File: src/rtl/reg_write_buffer.sv
// Write-side buffer for the register file: in-order FIFO that drains one entry per
// cycle onto the Write_* port and offers newest-first bypass for two read addresses.

module reg_write_buffer_lookup #(
  parameter int ADDR_BITS    = 5,
  parameter int DATA_BITS    = 32,
  parameter int DEPTH        = 4,
  parameter bit ZERO_DISCARD = 1
) (
  input  logic [ADDR_BITS-1:0]            lookup,
  input  logic [DEPTH-1:0][ADDR_BITS-1:0] ord_reg,
  input  logic [DEPTH-1:0][DATA_BITS-1:0] ord_data,
  input  logic [DEPTH-1:0]                ord_vld,
  input  logic                            out_we,
  input  logic [ADDR_BITS-1:0]            out_reg,
  input  logic [DATA_BITS-1:0]            out_data,
  output logic                            hit,
  output logic [DATA_BITS-1:0]            hit_data
);
  // Entries are ordered oldest (0) to youngest, so the last match wins.
  always_comb begin
    hit      = 1'b0;
    hit_data = '0;
    if (out_we && out_reg == lookup) begin
      hit      = 1'b1;
      hit_data = out_data;
    end
    for (int k = 0; k < DEPTH; k++) begin
      if (ord_vld[k] && ord_reg[k] == lookup) begin
        hit      = 1'b1;
        hit_data = ord_data[k];
      end
    end
    if (ZERO_DISCARD && lookup == '0) begin
      hit      = 1'b0;
      hit_data = '0;
    end
  end
endmodule

module reg_write_buffer #(
  parameter int ADDR_BITS    = 5,
  parameter int DATA_BITS    = 32,
  parameter int DEPTH        = 4,
  parameter bit ZERO_DISCARD = 1
) (
  input  logic                   CLK,
  input  logic                   RST,
  input  logic                   In_valid,
  output logic                   In_ready,
  input  logic [ADDR_BITS-1:0]   In_reg,
  input  logic [DATA_BITS-1:0]   In_data,
  input  logic                   Drain_en,
  output logic                   Write_enable,
  output logic [ADDR_BITS-1:0]   Write_reg,
  output logic [DATA_BITS-1:0]   Write_data,
  input  logic [ADDR_BITS-1:0]   Lookup_reg1,
  input  logic [ADDR_BITS-1:0]   Lookup_reg2,
  output logic                   Hit1,
  output logic                   Hit2,
  output logic [DATA_BITS-1:0]   Hit_data1,
  output logic [DATA_BITS-1:0]   Hit_data2,
  output logic [$clog2(DEPTH):0] Count
);
  localparam int PTR_W = $clog2(DEPTH);
  localparam int NUM_LK = 2;

  typedef struct packed {
    logic [ADDR_BITS-1:0] rg;
    logic [DATA_BITS-1:0] data;
  } entry_t;

  entry_t [DEPTH-1:0] mem;
  logic [PTR_W-1:0]   rd_ptr, wr_ptr;
  logic               push, pop;

  assign In_ready = Count < (PTR_W+1)'(DEPTH);
  assign push     = In_valid && In_ready && !(ZERO_DISCARD && In_reg == '0);
  assign pop      = (Count != '0) && Drain_en;

  // Storage carries no reset; validity comes from the pointers and Count.
  always_ff @(posedge CLK) begin
    if (push && !RST) mem[wr_ptr] <= '{rg: In_reg, data: In_data};
  end

  always_ff @(posedge CLK) begin
    if (RST) begin
      rd_ptr       <= '0;
      wr_ptr       <= '0;
      Count        <= '0;
      Write_enable <= 1'b0;
      Write_reg    <= '0;
      Write_data   <= '0;
    end else begin
      Write_enable <= pop;
      if (pop) begin
        Write_reg  <= mem[rd_ptr].rg;
        Write_data <= mem[rd_ptr].data;
        rd_ptr     <= rd_ptr + PTR_W'(1);
      end
      if (push) wr_ptr <= wr_ptr + PTR_W'(1);
      case ({push, pop})
        2'b10:   Count <= Count + (PTR_W+1)'(1);
        2'b01:   Count <= Count - (PTR_W+1)'(1);
        default: Count <= Count;
      endcase
    end
  end

  // Present the FIFO in age order for the bypass search.
  logic [DEPTH-1:0][ADDR_BITS-1:0] ord_reg;
  logic [DEPTH-1:0][DATA_BITS-1:0] ord_data;
  logic [DEPTH-1:0]                ord_vld;

  for (genvar k = 0; k < DEPTH; k++) begin : g_ord
    localparam logic [PTR_W-1:0] OFS = PTR_W'(k);
    logic [PTR_W-1:0] idx;
    assign idx         = rd_ptr + OFS;
    assign ord_reg[k]  = mem[idx].rg;
    assign ord_data[k] = mem[idx].data;
    assign ord_vld[k]  = (PTR_W+1)'(k) < Count;
  end

  logic [NUM_LK-1:0][ADDR_BITS-1:0] lk_reg;
  logic [NUM_LK-1:0]                lk_hit;
  logic [NUM_LK-1:0][DATA_BITS-1:0] lk_data;

  assign lk_reg    = {Lookup_reg2, Lookup_reg1};
  assign Hit1      = lk_hit[0];
  assign Hit2      = lk_hit[1];
  assign Hit_data1 = lk_data[0];
  assign Hit_data2 = lk_data[1];

  for (genvar l = 0; l < NUM_LK; l++) begin : g_lk
    reg_write_buffer_lookup #(
      .ADDR_BITS(ADDR_BITS), .DATA_BITS(DATA_BITS),
      .DEPTH(DEPTH), .ZERO_DISCARD(ZERO_DISCARD)
    ) u_lk (
      .lookup  (lk_reg[l]),
      .ord_reg (ord_reg),
      .ord_data(ord_data),
      .ord_vld (ord_vld),
      .out_we  (Write_enable),
      .out_reg (Write_reg),
      .out_data(Write_data),
      .hit     (lk_hit[l]),
      .hit_data(lk_data[l])
    );
  end
endmodule

File: config.mk
export PLATFORM = ihp-sg13g2
export DESIGN_NAME = reg_write_buffer
export DESIGN_NICKNAME = d
export VERILOG_FILES = /design/src/rtl/reg_write_buffer.sv
export SDC_FILE = /design/constraint.sdc
export NUM_CORES = 1
export LEC_CHECK = 0
export BUFFER_PORTS_ARGS = -buffer_cell sg13g2_buf_4
export CORE_UTILIZATION = 61
export DETAILED_ROUTE_END_ITERATION = 8
export PLACE_DENSITY_LB_ADDON = 0.05
export SYNTH_ARGS = -nofsm -noshare
export SYNTH_HDL_FRONTEND = slang
export SYNTH_SLANG_ARGS = --single-unit
File: constraint.sdc
create_clock -name CLK -period 1.9 [get_ports CLK]
set_clock_uncertainty 0.1 [all_clocks]
set_input_delay 0.19 -clock CLK [delete_from_list [all_inputs] [get_ports CLK]]
set_output_delay 0.19 -clock CLK [all_outputs]
set_load 0.1 [all_outputs]
### Word level (Yosys, flattened, before mapping)

Cells that the tools add are included.

| storage, ports and cells | value |
|---|---|
| input bits | 51 |
| register bits | 193 |

| operators by class | value |
|---|---|
| magnitude comparators | 11 |
| mux-type cells | 36 |
| $add $sub $neg | 6 |
| reduce and logical (&&, ||, !) cells | 22 |
| equal/unequal tests | 12 |

Operator list:

| operator | number |
|---|---|
| $mux W32 | 12 |
| $bmux W37 S2 | 4 |
| $mux W37 | 5 |
| $bwmux W148 | 1 |
| $demux W37 S2 | 1 |
| $eq A5 B5 Y1 | 10 |
| $logic_and A1 B1 Y1 | 15 |
| $logic_not A5 Y1 | 3 |
| $lt A2 B3 Y1 const B | 5 |
| $mux W1 | 12 |
| $lt A1 B3 Y1 const A | 2 |
| $lt A2 B3 Y1 const A | 2 |
| $pmux W3 S2 | 1 |
| $add A2 B1 Y2 const B | 2 |
| $add A2 B2 Y2 const B | 2 |
| $add A3 B1 Y3 const B | 1 |
| $lt A3 B3 Y1 const B | 1 |
| $reduce_bool A3 Y1 | 1 |
| $sub A3 B1 Y3 const B | 1 |
| $eq A2 B1 Y1 const B | 1 |
| $eq A2 B2 Y1 const B | 1 |
| $ge A2 B1 Y1 const B | 1 |
| $logic_not A1 Y1 | 2 |
| $reduce_bool A2 Y1 | 1 |

### Logic depth before layout (Yosys ltp)

Gate-level depths: netlist (run 1).

| logic depth | value |
|---|---|
| depth after elaboration | 9 |
| gate-level depth with buffers | 12 |
| mapped depth without buffers | 7 |

### Hierarchy

Synthesis (run 1) repeated with hierarchy kept, for this count alone.

| second synthesis, totals | value |
|---|---|
| cells, all modules | 1604 |
| area total of the unflattened synthesis | 27811.1 µm² |

Modules (own cells, without submodules):

| module | instances | cells an instance | area an instance (µm²) |
|---|---|---|---|
| reg_write_buffer | 1 | 856 | 19933.0 |
| reg_write_buffer_lookup | 2 | 374 | 3939.1 |

### Least setup slack after synthesis (run 1)

OpenSTA, ideal clock, no wires.

| path | value |
|---|---|
| kind | register -> output |
| start | reg Count[2] |
| end | out Hit_data2[10] |
| required time | 1610 ps |
| arrival time | 2141 ps |
| stages on the path, launching flop included | 13 |
| buffers on the path | 5 |
| setup slack | -531 ps |
| cells stage by stage | dfrbpq_1 -> buf_2 -> nor2_1 -> buf_2 -> nand2b_1 -> nand2_1 -> nor2_1 -> buf_4 -> nor2_1 -> buf_4 -> buf_2 -> a221oi_1 -> o21ai_1 |

| between the ends | value |
|---|---|
| longest elaborated chain between the ends | 7 |

RTL lines:

| what | RTL line | RTL |
|---|---|---|
| start, declared | 63 | `output logic [$clog2(DEPTH):0] Count` |
| start signal, assigned | 103 | `2'b10: Count <= Count + (PTR_W+1)'(1);` |
| start signal, assigned | 104 | `2'b01: Count <= Count - (PTR_W+1)'(1);` |
| start signal, assigned | 105 | `default: Count <= Count;` |
| $lt A1 B3 Y1 | 121 | `assign ord_vld[k] = (PTR_W+1)'(k) < Count;` |
| $logic_and A1 B1 Y1 | 29 | `if (ord_vld[k] && ord_reg[k] == lookup) begin` |
| $mux W32 (3 in a row) | 29 |  |
| $mux W32 * | 29 |  |
| $mux W32 * | 34 | `if (ZERO_DISCARD && lookup == '0) begin` |
| end, declared | 62 | `output logic [DATA_BITS-1:0] Hit_data2,` |

Mark *: on every way between the ends. The rest lies on a longest branch, timed or not.

### Worst setup path after layout (run 1)

| path | value |
|---|---|
| start | reg rd_ptr[1] |
| end | out Hit_data2[14] |

| between the ends | value |
|---|---|
| longest elaborated chain between the ends | 9 |

RTL lines:

| what | RTL line | RTL |
|---|---|---|
| start, declared | 74 | `logic [PTR_W-1:0] rd_ptr, wr_ptr;` |
| start signal, assigned | 99 | `rd_ptr <= rd_ptr + PTR_W'(1);` |
| $add A2 B1 Y2 / $bmux W37 S2 (equally long branches) | 118, 119, 120 |  |
| $bmux W37 S2 / $mux W37 (equally long branches) | 119, 120 |  |
| $mux W37 (not written as such) / $eq A5 B5 Y1 (equally long branches) | 120, 29 |  |
| $eq A5 B5 Y1 / $logic_and A1 B1 Y1 (equally long branches) | 29 |  |
| $logic_and A1 B1 Y1 / $mux W32 (equally long branches) | 29 |  |
| $mux W32 (2 in a row) | 29 |  |
| $mux W32 * | 29 |  |
| $mux W32 * | 34 |  |

Mark *: on every way between the ends. The rest lies on a longest branch, timed or not. The select of a mux whose other input is x is not followed.

==> flow_summary.ini, run 1 <==
[hold_path]
holdPathEnd = Write_enable
hold_path.class = in2reg
min_path_cells = 3
worstHoldStart = Drain_en

[die]
die_x_um = 240
core_um2 = 40900
ioPinCount = 159
nWellTaps = 0
die_y_um = 240
num_rows = 53
initial_core_util = 0.624
die_area_um2 = 57400

[finish]
multi_input_area_um2 = 13800
regArea_um2 = 9470
largest_reg_flops = 148
nets = 1844
drive_gt1_frac = 0.217
fillers = 1414
antenna_cells = 0
area_growth_pct = 31.3

[synth]
syn_area_per_cell_um2 = 20.1
synth_cell_types = 32
synth_area_um2 = 25500
synth_warnings = 1
synth_seq_cells = 193
synth_flop_cell = dfrbpq_1
ys_seq_area_frac = 0.371
netlist_instances = 1268

[cts]
cts_tree = done
clk_latency_ps = 380
clkTransAtPathRegs_ps = 30
cts_made_buffers = 49
root_buffer = buf_8
cts_buffer_depth = 3
cts_max_level = 5
clock_sinks = 193

[critical_path]
crit_type = reg2out
start_kind = flop
r2r_slack_ps = 120
critPathRequiredTime_ps = 1610
arrival_ps = 2240
regToRegEndpoint = Write_data[19]
cp-end-kind = primary output
worst-path-max-fanout = 8
r2r_cells = 9
crit-reg2reg-launch = rd_ptr[0]

[drt]
wire_per_inst_um = 33.0
antenna_left = 0
viasPerCell = 6.75
vias = 12100
first_pass_iters = 5
route.detailed.drc = 0
drtIter0Drc = 994
wl_um = 59100

[status]
violations = max-fanout violations, negative setup slack
status = finished with violations

[global_route]
grt_pass1_vias = 12300
antenna_found_initial = 0
grt_max_degree = 17
grt_pass1_wl_um = 90200
grt_use_total = 0.134
overflow = 0

[job]
maxCapViolCount = 0

[power]
p_total_mw = 19.8
p_per_area_nw_per_um2 = 591
power_leakage_nw = 808
ir_drop_mv = 15.0

[place]
place_congestion = 0.515
portBuffers = 158
dp_hpwl_um = 44300

[timing]
hold_violations = 0
tightest_slew_ps = 304
fin_crit_ps = 2530
finalSetupViolCount = 66
drv_fanout = 1
setup_slack_ps = -633
fmax_ghz = 0.395
slew_headroom = 0.879
rsz0062_at_grt = true
final.setup.tns_ps = -37950
slew_violations = 0
fin_crit_sh = 1.33
## repair_timing
item | in CTS | in global routing
endpoints found under the setup margin | 68 | 67
cloned | 0 | 0
pin swaps | 46 | 44
hold buffers | 39 | 0
setup buffers | 23 | 11
gates resized for setup | 119 | 39
endpoints found under the hold margin | 157 | 0
## final cells by class
class / instances / area share
Sequential cell: 193 / 0.283
Timing Repair Buffer: 479 / 0.218
Clock buffer: 51 / 0.0453
Clock inverter: 1 / 0.000162
Tie cell: 193 / 0.0418
Multi-Input combinational cell: 872 / 0.411
Inverter: 5 / 0.000867
## Yosys cell counts (all sizes together), types with 2 or more instances
master | number | area (um2)
nand2 | 80 | 581
nor2b | 4 | 39.9
a21oi | 40 | 363
buf | 197 | 2350
and3 | 3 | 38.1
nor3 | 5 | 52.6
or2 | 32 | 290
a221oi | 64 | 929
dfrbpq | 193 | 9450
xor2 | 24 | 348
nand4 | 5 | 54.4
o21ai | 132 | 1200
mux2 | 244 | 4430
inv | 5 | 27.2
xnor2 | 33 | 479
mux4 | 100 | 3810
nor2 | 20 | 149
nand3 | 5 | 45.4
nand2b | 2 | 18.1
nor4 | 11 | 120
a21o | 2 | 25.4
a22oi | 64 | 694
## report_power, final
group | total, mW | switching, mW | internal [mW]
combinational | 7.92 | 3.86 | 4.06
sequential | 8.04 | 0.899 | 7.14
clock | 3.83 | 1.32 | 2.51
total | 19.8 | 6.07 | 13.7
## cells by family (layout without fill, tap and decap cells)
family / Yosys count / in the layout / synth area share
compound gates: 302 / 302 / 0.126
xor+xnor: 57 / 57 / 0.0324
buf+inv: 202 / 536 / 0.0930
flops: 193 / 193 / 0.371
mux: 344 / 344 / 0.323
other cells: 1 / 193 / 0.000284
simple gates: 169 / 169 / 0.0552
## metrics by stage
step	hold slack [ps]	area, um2	instances	util	setup WS, ps
4_1_cts	24.5	33100	1786	0.810	-630
2_1_floorplan	219	27100	1460	-	-396
3_3_place_gp	220	29800	1672	0.730	-246
5_1_grt	43.2	33500	1794	0.820	-787
6_report	53.4	33500	1794	0.820	-633
3_5_place_dp	230	29800	1672	0.730	-296
## worst max-delay path: stages (launching register included)
cell and delay, ps:
dfrbpq_2 220, buf_8 100, mux4_1 270, xnor2_1 140
nand4_1 170, buf_4 120, o21ai_1 160, nor2_2 120
buf_2 110, buf_8 90, o21ai_1 50, o21ai_1 160
buf_8 150
## cell usage in the layout (no fill, tap or decap), types with 3 or more instances in the layout
cell,Yosys,layout
mux2_1,244,244
tiehi,1,193
dfrbpq_1,193,183
buf_8,9,155
o21ai_1,132,132
buf_1,93,132
buf_4,23,114
mux4_1,100,100
nand2_1,80,79
a221oi_1,64,64
a22oi_1,64,64
buf_2,59,60
dlygate4sd3_1,0,39
a21oi_1,40,38
xnor2_1,33,33
or2_1,32,32
buf_16,13,30
xor2_1,24,24
nor2_1,19,13
dfrbpq_2,0,10
nor2_2,1,7
nor4_1,11,7
nand4_1,5,5
nand3_1,5,5
inv_1,5,5
nor4_2,0,4
nor3_2,1,3
## how the worst max path moves through the flow
stage | startpoint | end | slack (ps) | cells past startpoint
2_1_floorplan | rd_ptr[0] | Hit_data1[30] | -400 | 12
3_3_place_gp | rd_ptr[1] | Hit_data2[24] | -250 | 13
3_5_place_dp | rd_ptr[1] | Hit_data1[19] | -300 | 9
4_1_cts | rd_ptr[0] | Hit_data1[8] | -630 | 10
5_1_grt | rd_ptr[1] | Hit_data1[8] | -790 | 13
6_report | rd_ptr[1] | Hit_data2[14] | -630 | 12
## per-layer routing
layer   vias to the layer above  track usage  wire, um
Metal5                        -            0       168
Metal4                       15      0.00678      4020
Metal3                      624        0.200     24700
Metal2                     5585        0.347     30300
Metal1                     5885            -         -
Power figures use the tool's default switching activity.
==> run 2, diff against run 1 <==
- CORE_UTILIZATION: 61 -> 60
- CTS_CLUSTER_SIZE: default -> 7
- SYNTH_HIERARCHICAL: default -> 1
==> run 2 against run 1 <==
The run still ends with max-fanout violations, negative setup slack unresolved. Critical path depth did not move. Utilization barely moved. Worst hold slack better by 170 ps. First-iteration DRC count rose by 7.3%. Combinational power shrank 45%. Largest cell class unchanged. Register-to-register slack gained 50 ps. Highest routed layer unchanged. Via count is 15% higher.
==> flow_summary.ini, run 2 <==
[synth]
synth_warnings = 5
ys_seq_area_frac = 0.340
yosysTopAreaCell = dfrbpq_1
muxShareOfSynthArea = 0.291
synthTopCellsByArea = dfrbpq_1 34%, mux2_1 29%, a21oi_1 7.6%, o21ai_1 4.5%, buf_8 3.6%
synth_comb_area_leader = multiplexers
synth_flop_cell = dfrbpq_1
synth_seq_cells = 193
synth_top_area_frac = 0.340
synth_area_um2 = 27800
synth.most_common_cell = mux2_1
synth_cell_types = 36
synth_compound_area_frac = 0.146
synth_xor_xnor_area_share = 0.0277
syn_area_per_cell_um2 = 17.3
synth_commonest_cells = 438 x mux2_1, 232 x a21oi_1, 193 x dfrbpq_1
netlist_instances = 1604
yosys.area_share.simple = 0.0802

[drt]
drtIter0Drc = 1067
vias = 13900
antenna_left = 0
first_pass_iters = 5
viasPerCell = 6.20
route.detailed.drc = 0
wire_per_inst_um = 30.0
wl_um = 67300

[power]
p_per_area_nw_per_um2 = 419
power_leakage_nw = 904
comb_power_share = 0.282
pwr-share-seq = 0.471
intPower_mw = 11.6
p_clk_frac = 0.247
p_total_mw = 15.6
switching_share = 0.257
ir_drop_mv = 5.71
p_switching_mw = 4.01

[die]
num_rows = 56
die_area_um2 = 62600
initial_core_util = 0.612
core_um2 = 45400
die_x_um = 250
ioPinCount = 159
die_y_um = 250
nWellTaps = 0

[global_route]
grtUsagemetal3 = 0.223
grt_use_total = 0.140
grtUsagemetal2 = 0.342
grt_pass1_wl_um = 102000
antenna_found_initial = 0
busiest_layer = Metal2
overflow = 0
grt_max_degree = 17
gr-usage-metal4 = 0.00673
grt_pass1_vias = 14100

[timing]
drv_fanout = 1
fmax_ghz = 0.398
fin_crit_sh = 1.32
fin_crit_ps = 2510
tightest_slew_ps = 355
rsz0062_at_grt = true
slew_headroom = 0.858
slew_violations = 0
finalSetupViolCount = 66
hold_violations = 0
setup_slack_ps = -613
holdWs_ps = 227

[place]
portBuffers = 158
place_congestion = 0.529
placed_area_um2 = 33100
dp_cells = 2130
dp_hpwl_um = 50400

[finish]
stdcell_count = 2241
final_cell_mix = 433 x mux2_1, 193 x tiehi, 192 x dfrbpq_1
largest_reg_flops = 148
nets = 2293
antenna_cells = 0
final_cell_area_um2 = 37300
area_growth_pct = 33.9
drive_gt1_frac = 0.239
layout_commonest_cell = mux2_1

[cts]
cts_max_level = 5
clkTransAtPathRegs_ps = 30
cts_buffer_depth = 3
clk_latency_ps = 380
clock_sinks = 193
cts_made_buffers = 49
cts_tree = done
root_buffer = buf_8

[critical_path]
start_kind = flop
arrival_ps = 2220
worst-path-max-fanout = 8
cp-end-kind = primary output
crit_type = reg2out
critPathRequiredTime_ps = 1610

[status]
violations = max-fanout violations, negative setup slack
status = finished with violations

[job]
maxCapViolCount = 0

[hold_path]
hold_path.class = reg2reg
==> run 2: cell count changes in the layout (fill, tap and decap cells not counted), moves of 17 or more <==
| cell | change |
|---|---|
| inv_1 | +115 |
| a22oi_1 | -64 |
| nor3_2 | +37 |
| buf_8 | +18 |
| a21oi_1 | +112 |
| mux2_1 | +189 |
| a221oi_1 | -64 |
| xnor2_1 | -17 |
| mux4_1 | -100 |
| or2_1 | -31 |
| a21oi_2 | +80 |
| a21o_1 | +52 |
| buf_1 | +48 |
==> run 2: cells by family (layout without fill, tap and decap cells) <==
logic type | Yosys count | after routing
XOR/XNOR | 53 | 53
flip-flops | 193 | 193
other | 1 | 193
buffers and inverters | 270 | 715
multiplexers | 446 | 446
AND/OR/NAND/NOR | 216 | 216
AO/OA/AOI/OAI | 425 | 425
==> run 2: layout make-up <==
class	count	area, um2
multi-input combinational	1140	15700
inverter	119	648
fill	1651	8170
sequential	193	9460
tie	193	1400
timing repair buffer	546	8540
clock buffer	49	1500
clock inverter	1	5.44
==> run 2: critical path, stage by stage (launching register included) <==
cell and delay [ps]:
dfrbpq_2 240, buf_8 110, mux2_1 170, mux2_1 160, xor2_1 130, nor4_2 160
and3_2 220, buf_16 120, buf_16 80, a21o_1 70, o21ai_1 120, a21oi_2 130
buf_8 140
==> run 2: routing by layer <==
metal | routed length, um | up-vias
Metal1 | - | 6879
Metal2 | 33700 | 6393
Metal3 | 29400 | 616
Metal4 | 4090 | 11
Metal5 | 73 | -
==> run 2: what timing repair did <==
item	4_1_cts	5_1_grt
resized for setup	149	51
pin swaps	60	42
endpoints found under the hold margin	150	0
endpoints found under the setup margin	66	66
setup buffers	15	10
hold buffers	40	0
==> run 2: worst paths after layout <==
check	from	endpoint	slack, ps	cells past startpoint
worst max-delay path	rd_ptr[0]	Hit_data2[16]	-610	12
worst min-delay path	Write_data[24]	Write_data[24]	230	2
worst max register to register	rd_ptr[0]	Write_data[25]	170	9
worst min register to register	Write_data[24]	Write_data[24]	230	2
==> run 2: per-stage QoR <==
step / util / setup slack [ps] / setup TNS [ps]
2_1_floorplan: - / -291 / -14600
3_3_place_gp: 0.728 / -246 / -12930
3_5_place_dp: 0.728 / -407 / -15770
4_1_cts: 0.810 / -568 / -34730
5_1_grt: 0.820 / -727 / -44020
6_report: 0.820 / -613 / -35410
==> run 2: power by group through the flow <==
| stage | logic [mW] | registers [mW] | clock network [mW] |
|---|---|---|---|
| after detailed placement | 4.06 | 7.38 | 0 |
| after CTS | 4.28 | 7.34 | 3.85 |
| after global routing | 4.71 | 7.43 | 4.04 |
| after global placement | 3.95 | 7.33 | 0 |
| after floorplan | 2.98 | 7.38 | 0 |
| final | 4.39 | 7.35 | 3.86 |
==> run 3, diff against run 2 <==
==> constraint.sdc (replaced) <==
create_clock -name CLK -period 1.9 [get_ports CLK]
set_clock_uncertainty 0.1 [all_clocks]
set_input_delay 0.095 -clock CLK [delete_from_list [all_inputs] [get_ports CLK]]
set_output_delay 0.095 -clock CLK [all_outputs]
set_load 0.1 [all_outputs]
==> run 3 against run 2 <==
Non-clock buffer count decreased by 38. Count of clock-buffer cells in the layout unchanged. Register-to-register slack about the same. The flow still finishes with violations (max-fanout violations, negative setup slack). Die area unchanged. Global-route usage increased by 0.36 points. Largest power group unchanged. Fmax increased by 4.7%. Utilization increased by 0.85 points. Cell area increased by 1.0%.
==> flow_summary.ini, run 3 (synthesized netlist as in run 2, its figures left out) <==
[status]
status = finished with violations
violations = max-fanout violations, negative setup slack

[timing]
fin_crit_ps = 2400
holdWs_ps = 139
rsz0062_at_grt = true
tightest_slew_ps = 470
drv_fanout = 1
finalSetupViolCount = 66
slew_violations = 0
hold_violations = 0
setup_slack_ps = -501
slew_headroom = 0.813
fmax_ghz = 0.416
fin_crit_sh = 1.26

[finish]
layout_commonest_cell = mux2_1
nets = 2255
final_cell_area_um2 = 37600
largest_reg_flops = 148
final_cell_mix = 432 x mux2_1, 193 x tiehi, 192 x dfrbpq_1
fin_util = 0.829
antenna_cells = 0
drive_gt1_frac = 0.261
area_growth_pct = 35.3

[die]
initial_core_util = 0.612
die_y_um = 250
ioPinCount = 159
num_rows = 56
nWellTaps = 0
die_area_um2 = 62600
core_um2 = 45400
die_x_um = 250

[global_route]
antenna_found_initial = 0
grt_max_degree = 17
grt_use_total = 0.143
grt_pass1_vias = 14200
overflow = 0
grt_pass1_wl_um = 104000

[power]
p_total_mw = 15.6
ir_drop_mv = 9.12
power_leakage_nw = 913
p_per_area_nw_per_um2 = 415

[critical_path]
crit_family = buffers and inverters
worst-path-max-fanout = 8
start_kind = flop
slowest_stage = dfrbpq_2
crit_type = reg2out
cpMostUsedCell = buf_8
critPathRequiredTime_ps = 1700
worstPathCellList = buf_8 > buf_16 > mux2_1 > mux2_1 > xor2_1 > nor4_2 > and3_2 > buf_1 > buf_8 > buf_8 > a21o_1 > o21ai_1 > a21oi_2 > buf_8
crit_path_max_incr_delay_ps = 190
arrival_ps = 2210
path_buf_inv = 6
cp-end-kind = primary output
startpoint = rd_ptr[0]
crit-reg2reg-launch = Count[2]

[place]
placed_area_um2 = 32700
place_congestion = 0.528
dp_slack_ps = -315
portBuffers = 158
dp_hpwl_um = 50900

[drt]
viasPerCell = 6.47
wire_per_inst_um = 31.6
first_pass_iters = 5
vias = 14300
antenna_left = 0
drtIter0Drc = 1094
route.detailed.drc = 0
wl_um = 69600

[cts]
clk_latency_ps = 380
cts_buffer_depth = 3
root_buffer = buf_8
clock_sinks = 193
cts_tree = done
clkTransAtPathRegs_ps = 30
cts_made_buffers = 49
cts_max_level = 5

[hold_path]
hold_path.class = in2reg
worstHoldStart = RST

[job]
maxCapViolCount = 0
[run 3: cell count changes in the layout (fill, tap and decap cells not counted), sizes merged]
cell	change
buf	-37
dlygate4sd3	-1
[run 3: per-stage QoR]
stage | setup TNS, ps | cells
after floorplan | -8520 | 1796
after global placement | -5350 | 2080
after detailed placement | -9290 | 2082
after CTS | -29830 | 2185
after global routing | -37920 | 2203
final | -29880 | 2203
[run 3: layout make-up]
cell class | count | area (um2)
inverters | 119 | 648
flip-flops and latches | 193 | 9460
clock inverters | 1 | 5.44
clock buffers | 49 | 1500
repair buffers | 508 | 8700
multi-input cells | 1140 | 15900
fillers | 1546 | 7780
tie cells | 193 | 1400
[run 3: final timing paths]
kind,cells after the start,slack (ps),to
hold reg to reg,1,230,mem[1]
setup / recovery,14,-500,Hit_data2[17]
hold / removal,3,140,wr_ptr[1]
setup reg to reg,7,170,mem[144]
[run 3: power breakdown]
| group | switching (mW) | total [mW] | internal (mW) |
|---|---|---|---|
| registers | 0.570 | 7.37 | 6.80 |
| clock network | 1.37 | 3.87 | 2.50 |
| logic | 2.16 | 4.38 | 2.22 |
| total | 4.10 | 15.6 | 11.5 |
[run 3: worst register-to-register path, delay by kind of cell, from the launching register on]
family	cells	stage delay, ps
buffers and inverters	3	530
AND/OR/NAND/NOR	2	490
flip-flops	1	180
multiplexers	1	180
AO/OA/AOI/OAI	1	130
[run 3: timing repair]
item / in CTS / in global routing
hold endpoints to repair: 159 / 0
pin swaps: 77 / 55
hold buffers: 39 / 0
gates cloned: 0 / 0
endpoints found under the setup margin: 66 / 66
resized for setup: 217 / 57
setup buffers: 15 / 19
[run 3: metal layers]
| layer | global-route usage | routed length, um |
|---|---|---|
| Metal3 | 0.229 | 30800 |
| Metal2 | 0.349 | 34300 |
| Metal4 | 0.00840 | 4400 |
| Metal5 | 0 | 73 |
